==> src/rtl/bg_tile_fetcher_pkg.sv <==
// Shared definitions for the background tile fetcher: FSM states, LCDC bit
// indices, VRAM offsets, line width and the tile-row decode helper.
package bg_tile_fetcher_pkg;

    typedef enum logic [2:0] {
        StIdle,
        StMap,
        StLo,
        StHi,
        StPush,
        StDrain
    } fetch_state_e;

    // LCDC bit indices
    localparam int unsigned LcdcBgEn    = 0;
    localparam int unsigned LcdcMapSel  = 3;
    localparam int unsigned LcdcTileSel = 4;

    // VRAM byte offsets relative to 0x8000
    localparam logic [12:0] MapBase0       = 13'h1800;
    localparam logic [12:0] MapBase1       = 13'h1C00;
    localparam logic [12:0] TileBaseSigned = 13'h1000;

    localparam int unsigned LinePixelsDefault = 160;

    // Pixel k of a tile row sits at bits [2k+1:2k]; leftmost pixel is the byte MSB.
    function automatic logic [15:0] decode_row(input logic [7:0] lo, input logic [7:0] hi);
        logic [15:0] row;
        row = '0;
        for (int k = 0; k < 8; k++) begin
            row[2*k +: 2] = {hi[7-k], lo[7-k]};
        end
        return row;
    endfunction

endpackage

==> src/rtl/ppu_pixel_fifo.sv <==
// Pixel FIFO with 2-bit entries: 8-wide parallel write, single-entry read,
// synchronous flush. A write is dropped if fewer than 8 entries are free.
module ppu_pixel_fifo #(
    parameter int unsigned DEPTH = 16
) (
    input  logic                     iClock,
    input  logic                     iReset,
    input  logic                     iFlush,
    input  logic                     iWrite,
    input  logic [15:0]              iWdata,
    input  logic                     iRead,
    output logic [1:0]               oRdata,
    output logic                     oFull,
    output logic                     oEmpty,
    output logic [$clog2(DEPTH):0]   oFree
);

    localparam int unsigned PtrW = $clog2(DEPTH);

    logic [1:0]      mem_q [DEPTH];
    logic [1:0]      mem_d [DEPTH];
    logic [PtrW-1:0] wr_ptr_q, wr_ptr_d;
    logic [PtrW-1:0] rd_ptr_q, rd_ptr_d;
    logic [PtrW:0]   count_q, count_d;
    logic            do_write;
    logic            do_read;

    assign oRdata = mem_q[rd_ptr_q];
    assign oEmpty = (count_q == '0);
    assign oFull  = (count_q == (PtrW+1)'(DEPTH));
    assign oFree  = (PtrW+1)'(DEPTH) - count_q;

    // Next-state: parallel write, single pop, net occupancy update, flush wins.
    always_comb begin
        mem_d    = mem_q;
        wr_ptr_d = wr_ptr_q;
        rd_ptr_d = rd_ptr_q;
        count_d  = count_q;
        do_write = iWrite && (oFree >= (PtrW+1)'(8));
        do_read  = iRead && !oEmpty;
        if (do_write) begin
            for (int k = 0; k < 8; k++) begin
                mem_d[wr_ptr_q + PtrW'(k)] = iWdata[2*k +: 2];
            end
            wr_ptr_d = wr_ptr_q + PtrW'(8);
        end
        if (do_read) begin
            rd_ptr_d = rd_ptr_q + PtrW'(1);
        end
        count_d = count_q + (do_write ? (PtrW+1)'(8) : '0) - (do_read ? (PtrW+1)'(1) : '0);
        if (iFlush) begin
            wr_ptr_d = '0;
            rd_ptr_d = '0;
            count_d  = '0;
        end
    end

    // Storage and pointer registers.
    always_ff @(posedge iClock or negedge iReset) begin
        if (!iReset) begin
            for (int i = 0; i < int'(DEPTH); i++) begin
                mem_q[i] <= '0;
            end
            wr_ptr_q <= '0;
            rd_ptr_q <= '0;
            count_q  <= '0;
        end else begin
            mem_q    <= mem_d;
            wr_ptr_q <= wr_ptr_d;
            rd_ptr_q <= rd_ptr_d;
            count_q  <= count_d;
        end
    end

endmodule

==> src/rtl/bg_tile_fetcher.sv <==
// Background tile fetcher: reads map/pattern bytes from VRAM, decodes 8 pixels
// per tile into a pixel FIFO and streams one scanline over valid/ready.
// Optional feature macro: BG_PALETTE_EN (maps colour index through iBgp at pop).
module bg_tile_fetcher
    import bg_tile_fetcher_pkg::*;
#(
    parameter int unsigned FIFO_DEPTH  = 16,
    parameter int unsigned LINE_PIXELS = LinePixelsDefault
) (
    input  logic        iClock,
    input  logic        iReset,
    input  logic        iStart,
    input  logic [7:0]  iLy,
    input  logic [7:0]  iScx,
    input  logic [7:0]  iScy,
    input  logic [7:0]  iLcdc,
    input  logic [7:0]  iBgp,
    output logic [12:0] oVramAddr,
    output logic        oVramRe,
    input  logic [7:0]  iVramData,
    input  logic        iVramAck,
    output logic [1:0]  oPixel,
    output logic        oPixelValid,
    input  logic        iPixelReady,
    output logic        oBusy,
    output logic        oLineDone
);

    localparam int unsigned FreeW   = $clog2(FIFO_DEPTH) + 1;
    localparam logic [8:0]  LinePix = 9'(LINE_PIXELS);

    fetch_state_e state_q, state_d;
    logic [7:0]   y_q, y_d;
    logic [4:0]   col_q, col_d;
    logic [2:0]   disc_total_q, disc_total_d;
    logic [2:0]   disc_cnt_q, disc_cnt_d;
    logic         bg_en_q, bg_en_d;
    logic         map_sel_q, map_sel_d;
    logic         tile_sel_q, tile_sel_d;
    logic [7:0]   tile_q, tile_d;
    logic [7:0]   lo_q, lo_d;
    logic [7:0]   hi_q, hi_d;
    logic [8:0]   pushed_q, pushed_d;
    logic [8:0]   accepted_q, accepted_d;

    logic             fifo_write;
    logic             fifo_flush;
    logic             fifo_read;
    logic [1:0]       fifo_rdata;
    logic             fifo_empty;
    logic             unused_fifo_full;
    logic [FreeW-1:0] fifo_free;
    logic [15:0]      fifo_wdata;

    logic [12:0] map_addr;
    logic [12:0] tile_base;
    logic [12:0] lo_addr;
    logic        drop;
    logic        line_end;
    logic [8:0]  pushed_next;

    // VRAM addresses for the current fetch step.
    always_comb begin
        map_addr  = (map_sel_q ? MapBase1 : MapBase0) + {3'b000, y_q[7:3], col_q};
        // Signed mode: tile number is a signed offset around 0x1000.
        tile_base = tile_sel_q ? {1'b0, tile_q, 4'b0000}
                               : TileBaseSigned + {tile_q[7], tile_q, 4'b0000};
        lo_addr   = tile_base + {9'd0, y_q[2:0], 1'b0};
    end

    // Pop side: discarded pixels drain internally before anything is presented.
    always_comb begin
        line_end    = (state_q == StDrain) && (accepted_q == LinePix);
        drop        = !fifo_empty && (disc_cnt_q != 3'd0);
        oPixelValid = (state_q != StIdle) && !fifo_empty && (disc_cnt_q == 3'd0)
                      && (accepted_q != LinePix);
        fifo_read   = (oPixelValid && iPixelReady) || drop;
        oLineDone   = line_end;
        oBusy       = (state_q != StIdle) && !line_end;
        fifo_wdata  = bg_en_q ? decode_row(lo_q, hi_q) : 16'h0000;
    end

`ifdef BG_PALETTE_EN
    // Palette lookup on the pixel currently at the FIFO head.
    assign oPixel = iBgp[{fifo_rdata, 1'b0} +: 2];
`else
    logic unused_bgp;
    assign unused_bgp = ^iBgp;
    assign oPixel     = fifo_rdata;
`endif

    // Fetch FSM next-state, VRAM request and counter updates.
    always_comb begin
        state_d      = state_q;
        y_d          = y_q;
        col_d        = col_q;
        disc_total_d = disc_total_q;
        disc_cnt_d   = disc_cnt_q;
        bg_en_d      = bg_en_q;
        map_sel_d    = map_sel_q;
        tile_sel_d   = tile_sel_q;
        tile_d       = tile_q;
        lo_d         = lo_q;
        hi_d         = hi_q;
        pushed_d     = pushed_q;
        accepted_d   = accepted_q;
        oVramRe      = 1'b0;
        oVramAddr    = 13'd0;
        fifo_write   = 1'b0;
        fifo_flush   = 1'b0;
        pushed_next  = pushed_q + 9'd8;

        if (oPixelValid && iPixelReady) begin
            accepted_d = accepted_q + 9'd1;
        end
        if (drop) begin
            disc_cnt_d = disc_cnt_q - 3'd1;
        end

        unique case (state_q)
            StIdle: begin
                if (iStart) begin
                    y_d          = iLy + iScy;
                    col_d        = iScx[7:3];
                    bg_en_d      = iLcdc[LcdcBgEn];
                    map_sel_d    = iLcdc[LcdcMapSel];
                    tile_sel_d   = iLcdc[LcdcTileSel];
                    disc_total_d = iLcdc[LcdcBgEn] ? iScx[2:0] : 3'd0;
                    disc_cnt_d   = iLcdc[LcdcBgEn] ? iScx[2:0] : 3'd0;
                    pushed_d     = 9'd0;
                    accepted_d   = 9'd0;
                    state_d      = iLcdc[LcdcBgEn] ? StMap : StPush;
                end
            end
            StMap: begin
                oVramRe   = 1'b1;
                oVramAddr = map_addr;
                if (iVramAck) begin
                    tile_d  = iVramData;
                    state_d = StLo;
                end
            end
            StLo: begin
                oVramRe   = 1'b1;
                oVramAddr = lo_addr;
                if (iVramAck) begin
                    lo_d    = iVramData;
                    state_d = StHi;
                end
            end
            StHi: begin
                oVramRe   = 1'b1;
                oVramAddr = lo_addr + 13'd1;
                if (iVramAck) begin
                    hi_d    = iVramData;
                    state_d = StPush;
                end
            end
            StPush: begin
                if (fifo_free >= FreeW'(8)) begin
                    fifo_write = 1'b1;
                    col_d      = col_q + 5'd1;
                    pushed_d   = pushed_next;
                    if (pushed_next < LinePix + {6'd0, disc_total_q}) begin
                        state_d = bg_en_q ? StMap : StPush;
                    end else begin
                        state_d = StDrain;
                    end
                end
            end
            StDrain: begin
                if (line_end) begin
                    fifo_flush = 1'b1;
                    state_d    = StIdle;
                end
            end
            default: state_d = StIdle;
        endcase
    end

    // State and datapath registers.
    always_ff @(posedge iClock or negedge iReset) begin
        if (!iReset) begin
            state_q      <= StIdle;
            y_q          <= '0;
            col_q        <= '0;
            disc_total_q <= '0;
            disc_cnt_q   <= '0;
            bg_en_q      <= 1'b0;
            map_sel_q    <= 1'b0;
            tile_sel_q   <= 1'b0;
            tile_q       <= '0;
            lo_q         <= '0;
            hi_q         <= '0;
            pushed_q     <= '0;
            accepted_q   <= '0;
        end else begin
            state_q      <= state_d;
            y_q          <= y_d;
            col_q        <= col_d;
            disc_total_q <= disc_total_d;
            disc_cnt_q   <= disc_cnt_d;
            bg_en_q      <= bg_en_d;
            map_sel_q    <= map_sel_d;
            tile_sel_q   <= tile_sel_d;
            tile_q       <= tile_d;
            lo_q         <= lo_d;
            hi_q         <= hi_d;
            pushed_q     <= pushed_d;
            accepted_q   <= accepted_d;
        end
    end

    ppu_pixel_fifo #(
        .DEPTH (FIFO_DEPTH)
    ) u_fifo (
        .iClock (iClock),
        .iReset (iReset),
        .iFlush (fifo_flush),
        .iWrite (fifo_write),
        .iWdata (fifo_wdata),
        .iRead  (fifo_read),
        .oRdata (fifo_rdata),
        .oFull  (unused_fifo_full),
        .oEmpty (fifo_empty),
        .oFree  (fifo_free)
    );

endmodule

==> config.mk <==
export PLATFORM = asap7
export DESIGN_NAME = bg_tile_fetcher
export DESIGN_NICKNAME = d
export VERILOG_FILES = /design/src/rtl/bg_tile_fetcher_pkg.sv /design/src/rtl/ppu_pixel_fifo.sv /design/src/rtl/bg_tile_fetcher.sv
export SDC_FILE = /design/constraint.sdc
export NUM_CORES = 1
export LEC_CHECK = 0
export ABC_AREA = 1
export BUFFER_PORTS_ARGS = -buffer_cell BUFx2_ASAP7_75t_R
export CAP_MARGIN = 20
export CORE_ASPECT_RATIO = 1.4
export CORE_MARGIN = 1
export CORE_UTILIZATION = 30
export CORNER = TC
export DETAILED_ROUTE_END_ITERATION = 10
export SYNTH_ARGS = -nofsm -noshare
export SYNTH_HDL_FRONTEND = slang
export SYNTH_HIERARCHICAL = 1
export SYNTH_MINIMUM_KEEP_SIZE = 0
export SYNTH_SLANG_ARGS = --single-unit
==> constraint.sdc <==
# times in ps, capacitances in fF
create_clock -name iClock -period 581 [get_ports iClock]
set_clock_uncertainty 15 [all_clocks]
set_input_delay 58.1 -clock iClock [delete_from_list [all_inputs] [get_ports iClock]]
set_output_delay 58.1 -clock iClock [all_outputs]
set_load 10 [all_outputs]
* Word level (Yosys, flattened, before mapping)
Cells that the tools add are included.
** Cells by class
- Add/sub/neg operators :: 22
- $lt $le $gt $ge :: 19
- Equal/unequal tests :: 13
- Muxes and demuxes :: 66
- Bitwise operators :: 9
- Reduce and logical (&&, ||, !) cells :: 35
** Operators with widths (number)
- bitwise mux 32 bit :: 8
- demux 2 bit (select 4 bit) :: 8
- greater-or-equal comparator 5 bit (second input constant) :: 9
- two-way mux 9 bit :: 5
- inverter 4 -> 5 bit :: 9
- less-than comparator 5 x 1 -> 1 bit (second input constant) :: 8
- two-way mux 3 bit :: 13
- case mux 13 bit (3 select lines) :: 1
- two-way mux 2 bit :: 10
- two-way mux 4 bit :: 5
- case mux 3 bit (6 select lines) :: 1
- case mux 9 bit (2 select lines) :: 1
- logical AND 1 bit :: 17
- adder 4 x 3 -> 4 bit (second input constant) :: 4
- two-way mux 16 bit :: 1
- two-way mux 5 bit :: 3
- adder 12 x 11 -> 13 bit :: 1
- adder 13 x 1 -> 13 bit (second input constant) :: 1
- adder 13 bit (first input constant) :: 1
- adder 13 x 4 -> 13 bit :: 1
- two-way mux 13 bit :: 1
- inequality test 2 bit (second input constant) :: 6
- two-way mux 11 bit :: 1
- case mux 5 bit (2 select lines) :: 1
- other kinds (31) :: 48
** Word-level totals
- Register bits after elaboration :: 112
- Bits of input ports :: 53
- Output and inout bits :: 19

* Depth between registers and ports, before layout
Gate-level depths: netlist (run 1).
- Word-level depth :: 13
- Mapped depth :: 15

* Hierarchy
Netlist (run 1), hierarchy kept.
** By module, submodules not included
- bg_tile_fetcher :: instances 1, cells an instance 434, area each 57.562 µm²
- ppu_pixel_fifo :: instances 1, cells an instance 245, area each 35.444 µm²

* Worst setup path before layout (run 1)
Ideal clock, no wire load.
- Path kind :: register to register
- From :: reg u_fifo.count_q[3]
- To :: reg u_fifo/mem_q[20] (netlist name)
- Library setup time :: 18.8 ps
- Data arrival time :: 392.0 ps
- Data required time :: 547.2 ps
- Setup slack :: 155.2 ps
- Stages on the path, launching flop included :: 14
- Clock period less this slack :: 425.8 ps
- Cells stage by stage :: DFFASRHQNx1 AND2x2 NAND2x2 NAND2x2 INVx3 INVx1 AO21x2 INVx1 INVx1 AOI21x1 NAND2x2 BUFx6f NAND2x1 OA21x2
** Between the ends
- Longest elaborated chain between the ends :: 5
** RTL lines
- start: declaration :: line ppu_pixel_fifo.sv:24 : logic [PtrW:0] count_q, count_d;
- start signal: assignment :: line ppu_pixel_fifo.sv:71 : count_q <= count_d;
- subtractor 5 bit :: line ppu_pixel_fifo.sv:31 : assign oFree = (PtrW+1)'(DEPTH) - count_q;
- named net fifo_free[3] :: line bg_tile_fetcher.sv:52 : logic [FreeW-1:0] fifo_free;
- greater-or-equal comparator 5 x 4 -> 1 bit :: line bg_tile_fetcher.sv:160 : if (fifo_free >= FreeW'(8)) begin
- two-way mux 1 bit :: line bg_tile_fetcher.sv:160
- two-way mux 1 bit :: line bg_tile_fetcher.sv:120 : unique case (state_q)
- named net fifo_write :: line bg_tile_fetcher.sv:46 : logic fifo_write;
- logical AND 1 bit :: line ppu_pixel_fifo.sv:39 : do_write = iWrite && (oFree >= (PtrW+1)'(8));
- end signal: assignment :: line ppu_pixel_fifo.sv:68 : mem_q <= mem_d;
- end: declaration :: line ppu_pixel_fifo.sv:20 : logic [1:0] mem_q [DEPTH];
The timed path passes the listed nets, and every way through them passes these cells.
A chain may end at the register's enable or synchronous reset.

* Worst setup path in the final report (run 1)
- From :: reg u_fifo.count_q[3]
- To :: reg u_fifo/mem_q[5] (netlist name)
Same word-level chain as after synthesis.

==> impl_results.md, run 1 <==
* Drt pass-1 iters at 4
* # port buffers at 58
* Ant diodes at 0
* Placed instance count at 967
* Internal cell power at 714 µW
* GRT Overall Usage at 6.01%
* Total Neg Setup Slack at 0 ps
* Final Cycle Share at 82.0%
* Total wire length at 1820 µm
* Slew Limit Fails at 0
* Arr. time, crit path at 514 ps
* WL per Instance at 1.81 µm
* Pre-CTS WS at 112 ps
* Clock share of power at 9.3%
* Synth Warn # at 33
* Post-DR vias/cell at 6.23
* Vias at 6,244
* Pwr Density at 12,000 nW/µm²
* Worst reg-to-reg setup slack at 105 ps
* Max Buffers Root-to-Sink at 2
* Max Cap Viol at 0
* Die ar. at 384 µm²
* Antenna Nets Post-Route at 0
* Inserted Clock Buffers at 9
* Req. time, crit path at 618 ps
* CTS tree: built
* Global-route wire length before repair at 2920 µm
* Fmax at 2100 MHz
* CP max FO at 33
* CP Cell Sequence: AND2x2 -> NAND2x2 -> NAND2x2 -> INVx3 -> INVx1 -> AO21x2 -> INVx1 -> OAI21x1 -> OR2x2 -> NAND2x1 -> OA21x2
* Sw frac at 44.3%
* CTS H-tree depth at 3
* Filler instances at 1,505
* # IOs at 72
* Post-DP HPWL at 1380 µm
* Area added between synthesis and finish at 15.6%
* CTS Root Cell: BUFx4
* Worst slew pin tran at 201 ps
* Power, Total at 1280 µW
* Vias in the first global route at 5,820
* Final min period at 476 ps
* Clk sinks at 106
* Initial drt markers at 107
* Syn Inst Count at 676
* Mapped Area at 92.6 µm²
* Final worst slack at 105 ps
* Crit path capture type: register
* CTS clk-pin slew, worst paths at 29 ps
* WS Path Type: reg2reg
* Comb pwr share at 55.4%
* Die X at 16.8 µm
* Final hold vios at 0
* Share of power burned in registers at 35.3%
* Gr ovfl total at 0
* Total core area at 304 µm²
* Multi-input combinational cell area at 44.9 µm²
* Final setup violation count at 0
* Psw at 568 µW
* Chip Height at 22.8 µm
* Row Count at 76
* Worst vdd ir at 2.47 mV
* RSZ-0062 raised after global routing: false
* Max_slew headroom at 37.2%
* Slowest stage cell, crit path: DFFASRHQNx1
* Final nets at 903
* Outcome: finished, final reports clean
* Syn avg cell area at 0.137 µm²
* Initial core utilization at 30.5%
* DRC at 0
* # resized after CTS at 0
* Layout cell share with drive strength beyond 1 at 26.0%
* Slowest stage delay, CP at 89 ps
* Hold crit path type: in2reg
* Gpl congestion at 0.524
* Static Leak at 0.0674 µW
* FF/Latch Area at 40.2 µm²
* Startpoint types: register
* Worst-Skew Late Latency at 69 ps
* Largest net degree at the start of global routing at 75
* Final Core Density at 35.3%
* Non-Filler Instances at 1,003
==> layout make-up <==
cell class              instances  area share (%)
multi-input cells             441            42.0
flip-flops and latches        106            37.5
repair buffers                 85            6.26
tie cells                     106            4.33
inverters                      99            4.23
well taps                     152            4.14
clock buffers                  13            1.47
clock inverters                 1          0.0817
==> power groups by stage <==
stage	combinational (µW)	sequential, µW	clock, µW
final	710	453	119
after global routing	747	461	128
after CTS	712	454	123
after detailed placement	709	460	0
after global placement	703	460	0
after floorplan	665	429	0
==> sequential cells by signal, summed over array words and instances (netlist names) <==
signal           cells
u_fifo/rd_ptr_q      4
disc_cnt_q           3
u_fifo/wr_ptr_q      1
tile_q               8
pushed_q             6
disc_total_q         3
col_q                5
u_fifo/count_q       5
hi_q                 8
tile_sel_q           1
lo_q                 8
u_fifo/mem_q        32
accepted_q           9
state_q              3
bg_en_q              1
y_q                  8
map_sel_q            1
==> repair_timing <==
action,4_1_cts,5_1_grt
hold buffers,16,5
endpoints found under the setup margin,0,0
hold endpoints to repair,26,34
setup buffers,0,0
==> worst max-delay path: cells and delay by family (launching register included) <==
kind / cells / cell delay [ps]
flops: 1 / 89
simple gates: 5 / 190
compound gates: 3 / 92
buf+inv: 3 / 58
==> metal layers <==
layer  routed length, µm  global-route usage, %  vias to the layer above
M5                    52                   1.92                        0
M1                     -                      -                     2439
M3                   991                   13.2                      212
M6                     0                      0                        0
M7                     0                      0                        -
M2                   673                   12.4                     3550
M4                   100                   1.66                       43
==> metrics by stage <==
step	hold slack, ps	instance area (µm²)
6_report	6.35	107
3_5_place_dp	43.3	103
3_3_place_gp	43.1	103
2_1_floorplan	21.9	97.2
5_1_grt	0.599	107
4_1_cts	0.974	106
==> worst paths after layout <==
path	to	cells after the start	start
min in group asynchronous	col_q[4]	3	iReset
worst max register to register	u_fifo/mem_q[5]	11	u_fifo/count_q[3]
worst max-delay path	u_fifo/mem_q[5]	11	u_fifo/count_q[3]
max in group asynchronous	u_fifo/mem_q[19]	4	iReset
worst min-delay path	col_q[1]	4	iScx[4]
worst min register to register	y_q[0]	1	y_q[0]
==> cell usage in the layout (no fill, tap or decap), types with 2 or more instances in the layout <==
| cell | count |
|---|---|
| NOR3x2 | 2 |
| INVx2 | 4 |
| BUFx2 | 79 |
| AO221x1 | 4 |
| TIEHIx1 | 106 |
| FAx1 | 2 |
| NOR2x2 | 4 |
| AND2x2 | 22 |
| BUFx4 | 9 |
| AOI22x1 | 4 |
| NAND2x1 | 61 |
| INVx3 | 2 |
| DFFASRHQNx1 | 106 |
| XNOR2x2 | 5 |
| BUFx3 | 5 |
| NOR2x1 | 79 |
| BUFx10 | 2 |
| INVx1 | 91 |
| AND3x1 | 32 |
| NAND2x2 | 7 |
| AND4x1 | 3 |
| OR3x1 | 7 |
| AO32x1 | 13 |
| OA21x2 | 57 |
| AO21x1 | 71 |
| OAI21x1 | 17 |
| AO22x1 | 5 |
| AOI21x1 | 20 |
| INVx4 | 3 |
| OAI22x1 | 3 |
| XOR2x2 | 10 |
Power figures use the tool's default switching activity.
==> inputs of run 2 (changes only) <==
- ABC_AREA: 1 -> 0
- clock period: 581 -> 420 ps (I/O delays scaled with it)
==> run 2 against run 1 <==
Against the previous run: core utilization is 1.0 points higher; die area is 3.2% lower; count of clock-buffer cells in the layout is 2 lower; critical endpoint is now u_fifo/mem_q[21].
==> impl_results.md, run 2 <==
* Most frequent cells in the layout: DFFASRHQNx1, TIEHIx1, BUFx2, NOR2x1, NAND2x1
* CP Cell Sequence: AND3x1 -> AND3x1 -> NOR2x1 -> NOR2x1 -> OR3x1 -> INVx3 -> INVx1 -> OR3x2 -> NOR2x2 -> BUFx3 -> OAI22x1
* Non-Filler Instances at 969
* Vias at 6,116
* Slew Limit Fails at 0
* Slowest stage delay, CP at 72 ps
* Area added between synthesis and finish at 19.5%
* Clk sinks at 106
* Die ar. at 372 µm²
* Initial drt markers at 117
* Syn avg cell area at 0.146 µm²
* Static Leak at 0.0697 µW
* Max_slew headroom at 18.7%
* Post-DP HPWL at 1360 µm
* Sw frac at 45.2%
* Gr ovfl total at 0
* Ant diodes at 0
* Filler instances at 1,449
* Routed M2 length at 655 µm
* Max Cap Viol at 0
* Detailed-routed wire length on M4 at 102 µm
* Crit path capture type: register
* Comb pwr share at 56.7%
* Post-DR vias/cell at 6.31
* Critical path's top delay family: simple AND/OR/NAND/NOR gates
* Arr. time, crit path at 453 ps
* # IOs at 72
* Layout cell share with drive strength beyond 1 at 31.4%
* Final worst slack at 13.5 ps
* GRT Overall Usage at 6.07%
* Total Neg Setup Slack at 0 ps
* Pwr Density at 15,800 nW/µm²
* Worst vdd ir at 3.68 mV
* Final setup violation count at 0
* Synth Warn # at 33
* Drt pass-1 iters at 3
* Initial core utilization at 30.4%
* Max reg flops at 32
* WS Path Type: reg2reg
* Global-route wire length before repair at 2920 µm
* Final Cycle Share at 96.8%
* CP max FO at 8
* Final hold vios at 0
* Final nets at 870
* Largest net degree at the start of global routing at 107
* CTS H-tree depth at 3
* Buf+Inv Stages, Crit Path at 3
* Placed Area at 101 µm²
* Hold crit path type: in2reg
* Syn Inst Count at 614
* Fin area at 107 µm²
* # port buffers at 58
* Final min period at 406 ps
* Mapped Area at 89.3 µm²
* Worst-Skew Late Latency at 70 ps
* Clock share of power at 9.9%
* Outcome: finished, final reports clean
* CTS clk-pin slew, worst paths at 32 ps
* Max Buffers Root-to-Sink at 2
* Gpl congestion at 0.515
* WL per Instance at 1.87 µm
* Antenna Nets Post-Route at 0
* Biggest registers after layout: u_fifo/mem_q x32, accepted_q x9
* Die X at 16.6 µm
* Worst slew pin tran at 260 ps
* Req. time, crit path at 467 ps
* CTS Root Cell: BUFx4
* Row Count at 75
* Share of power burned in registers at 33.4%
* Chip Height at 22.4 µm
* Internal cell power at 926 µW
* Top reg by flops: u_fifo/mem_q
* Slowest stage cell, crit path: DFFASRHQNx1
* Vias in the first global route at 5,859
* Psw at 762 µW
* DRC at 0
* Routed wl M3 at 1020 µm
* Pre-CTS WS at 17.6 ps
* Placed instance count at 907
* Total wire length at 1820 µm
* Startpoint types: register
* Total core area at 294 µm²
* CTS tree: built
* Fmax at 2460 MHz
* Inserted Clock Buffers at 9
==> run 2: routing by layer <==
| metal | track usage [%] | vias to the layer above | part of all wire [%] |
|---|---|---|---|
| M7 | 0 | - | 0 |
| M6 | 0 | 0 | 0 |
| M5 | 1.70 | 0 | 2.1 |
| M4 | 1.81 | 37 | 5.6 |
| M3 | 13.7 | 195 | 56 |
| M2 | 12.1 | 3489 | 36 |
| M1 | - | 2395 | - |
==> run 2: metrics by stage <==
stage | total power, µW | util, % | hold slack [ps]
floorplan | 1390 | - | 5.84
global placement | 1500 | 34.3 | 42.1
detailed placement | 1510 | 34.3 | 42.5
CTS | 1680 | 36.0 | 1.43
global route | 1760 | 36.3 | 0.364
finish | 1690 | 36.3 | 3.92
==> run 2: cell type report <==
class | instances | area (µm²) | area share [%]
timing repair buffer | 124 | 9.97 | 9.34
clock buffer | 11 | 1.30 | 1.22
clock inverter | 4 | 0.627 | 0.587
multi-input combinational | 418 | 43.4 | 40.7
inverter | 50 | 2.25 | 2.10
sequential | 106 | 40.2 | 37.6
tie | 106 | 4.64 | 4.34
tap | 150 | 4.37 | 4.10
==> run 2: worst min-delay path: cells and delay by family <==
family,cells,cell delay (ps)
adders and majority gates,1,15
AOI/OAI and AO/OA,1,22
buffers and inverters,2,29
==> run 2: path summary, 6_finish.rpt <==
check / slack, ps / start / endpoint / cells past startpoint
worst max-delay path: 14 / u_fifo/count_q[2] / u_fifo/mem_q[21] / 11
worst min-delay path: 4 / iLy[1] / y_q[1] / 4
worst max register to register: 14 / u_fifo/count_q[2] / u_fifo/mem_q[21] / 11
worst min register to register: 40 / u_fifo/mem_q[27] / u_fifo/mem_q[27] / 1
max in group asynchronous: 300 / iReset / map_sel_q / 4
min in group asynchronous: 14 / iReset / pushed_q[6] / 4
==> run 2: power groups by stage <==
stage	clock network, µW	logic [µW]	registers, µW
floorplan	0	832	557
global placement	0	926	578
detailed placement	0	931	579
CTS	171	943	569
global route	180	1000	572
finish	168	957	563
==> run 2: repair_timing <==
action                                  4_1_cts  5_1_grt
hold endpoints to repair                     82       11
setup buffers                                 1        6
gates resized for setup                       5       10
hold buffers                                 39        1
pin swaps                                     1        0
endpoints found under the setup margin        8       15
==> inputs of run 3 (changes only) <==
- BUFFER_PORTS_ARGS: -buffer_cell BUFx2_ASAP7_75t_R -> not set
- DONT_BUFFER_PORTS: not set -> 1
==> run 3 against run 2 <==
Against the previous run: worst hold slack better by 0.49 ps; cell count did not move; critical endpoint is now u_fifo/mem_q[12]; wire length increased by 1.2%.
==> impl_results.md, run 3 (synthesis results as in run 2) <==
* Vias at 6,233
* CTS H-tree depth at 3
* DRC at 0
* Antenna Nets Post-Route at 0
* CTS Root Cell: BUFx4
* Die ar. at 372 µm²
* Vias in the first global route at 5,815
* Max Buffers Root-to-Sink at 2
* Crit path depth at 11
* Max Cap Viol at 0
* Die X at 16.6 µm
* Row Count at 75
* Inserted Clock Buffers at 9
* # IOs at 72
* Power, Total at 1740 µW
* Initial core utilization at 30.4%
* Worst vdd ir at 3.56 mV
* GRT Overall Usage at 6.06%
* Placed Area at 97.9 µm²
* Layout cell share with drive strength beyond 1 at 31.0%
* Total core area at 294 µm²
* Total wire length at 1840 µm
* Top reg by flops: u_fifo/mem_q
* Biggest registers after layout: u_fifo/mem_q x32, accepted_q x9
* Routed wl M3 at 993 µm
* Crit path capture type: register
* Slowest stage cell, crit path: DFFASRHQNx1
* Non-Filler Instances at 969
* Critical path's top delay family: simple AND/OR/NAND/NOR gates
* Hold path start: iLcdc[0]
* Outcome: finished, final reports clean
* Fmax at 2470 MHz
* WS Path Type: reg2reg
* GR Util M2 at 12.1%
* Post-DP HPWL at 1310 µm
* Slew Limit Fails at 0
* Final nets at 869
* Gr ovfl total at 0
* M4 track demand over resource at 1.96%
* Fin area at 107 µm²
* Slowest stage delay, CP at 76 ps
* Max_slew headroom at 47.8%
* Most frequent cells in the layout: DFFASRHQNx1, TIEHIx1, BUFx2, NAND2x1, NOR2x1
* Chip Height at 22.4 µm
* Gpl congestion at 0.531
* # port buffers at 0
* Most Crowded Layer GR: M3
* CTS clk-pin slew, worst paths at 30 ps
* Final Core Density at 36.3%
* Area added between synthesis and finish at 19.4%
* Final min period at 405 ps
* Detailed-routed wire length on M4 at 135 µm
* Hold path depth at 3
* Static Leak at 0.0701 µW
* Drt pass-1 iters at 4
* Worst slew pin tran at 167 ps
* Routed M2 length at 666 µm
* CP Cell Sequence: AND3x1 -> AND3x1 -> NOR2x1 -> NOR2x1 -> OR3x1 -> INVx3 -> INVx1 -> OR3x2 -> BUFx6f -> OR3x1 -> OA21x2
* Final setup violation count at 0
* Clk sinks at 106
* Startpoint types: register
* Placed instance count at 863
* Largest net degree at the start of global routing at 71
* Final Cycle Share at 96.5%
* Post-DR vias/cell at 6.43
* Buf+Inv Stages, Crit Path at 3
* Initial drt markers at 102
* Max reg flops at 32
* Hold crit path type: in2reg
* WHS Endpoint: state_q[2]
* Global-route wire length before repair at 2910 µm
* WL per Instance at 1.90 µm
* Arr. time, crit path at 454 ps
* Worst-Skew Late Latency at 69 ps
* Final hold vios at 0
* Total Neg Setup Slack at 0 ps
* Ant diodes at 0
* RR Endpoint: u_fifo/mem_q[12]
* CP max FO at 19
* GRT M3 Usage at 13.6%
* Pwr Density at 16,300 nW/µm²
* R2R depth at 11
* CTS tree: built
* Worst reg-to-reg setup slack at 15 ps
* Req. time, crit path at 469 ps
* Worst R2R Start: u_fifo/count_q[1]
* CP Launch Point: u_fifo/count_q[1]
* RSZ-0062 raised after global routing: false
run 3: cell types whose count changed in the layout (fill, tap and decap cells not counted), sizes merged:
cell     previous run  this run
CKINVDC             1         0
BUF               135       137
INV                53        52
run 3: what timing repair did:
action	in CTS	in global routing
endpoints found under the setup margin	2	8
setup buffers	1	1
pin swaps	0	1
endpoints found under the hold margin	152	8
hold buffers	85	3
run 3: stage by stage:
stage	setup slack (ps)	hold slack (ps)
2_1_floorplan	4.58	5.84
3_3_place_gp	21.2	15.7
3_5_place_dp	21.2	15.2
4_1_cts	2.74	0.159
5_1_grt	2.10	0.294
6_report	14.7	4.41
run 3: worst min-delay path, cell delays in order:
cell     delay (ps)
BUFx2            18
OAI21x1           9
OA33x2           36
run 3: power breakdown:
| group | internal (µW) | switching (µW) | leakage (µW) |
|---|---|---|---|
| Sequential | 449 | 119 | 0.0176 |
| Clock | 85.0 | 99.5 | 0.00261 |
| Combinational | 442 | 543 | 0.0500 |
| Total | 976 | 762 | 0.0701 |
run 3: final cells by class:
| cell class | instances | area (µm²) |
|---|---|---|
| inverters | 50 | 2.22 |
| repair buffers | 123 | 9.87 |
| multi-input cells | 418 | 43.4 |
| clock buffers | 14 | 1.85 |
| tie cells | 106 | 4.64 |
| clock inverters | 2 | 0.175 |
| well taps | 150 | 4.37 |
| fillers | 1442 | 187 |
| flip-flops and latches | 106 | 40.2 |
run 3: how the worst max path moves through the flow:
stage,endpoint,slack [ps]
floorplan,u_fifo/mem_q[18],5
global placement,u_fifo/mem_q[12],21
detailed placement,u_fifo/mem_q[12],21
CTS,oBusy,3
global route,oBusy,2
finish,u_fifo/mem_q[12],15
run 3: per-layer routing:
metal / vias to the layer above / part of all wire [%]
M6: 0 / 0
M7: - / 0
M3: 228 / 54
M5: 2 / 2.2
M4: 39 / 7.3
M2: 3570 / 36
M1: 2394 / -
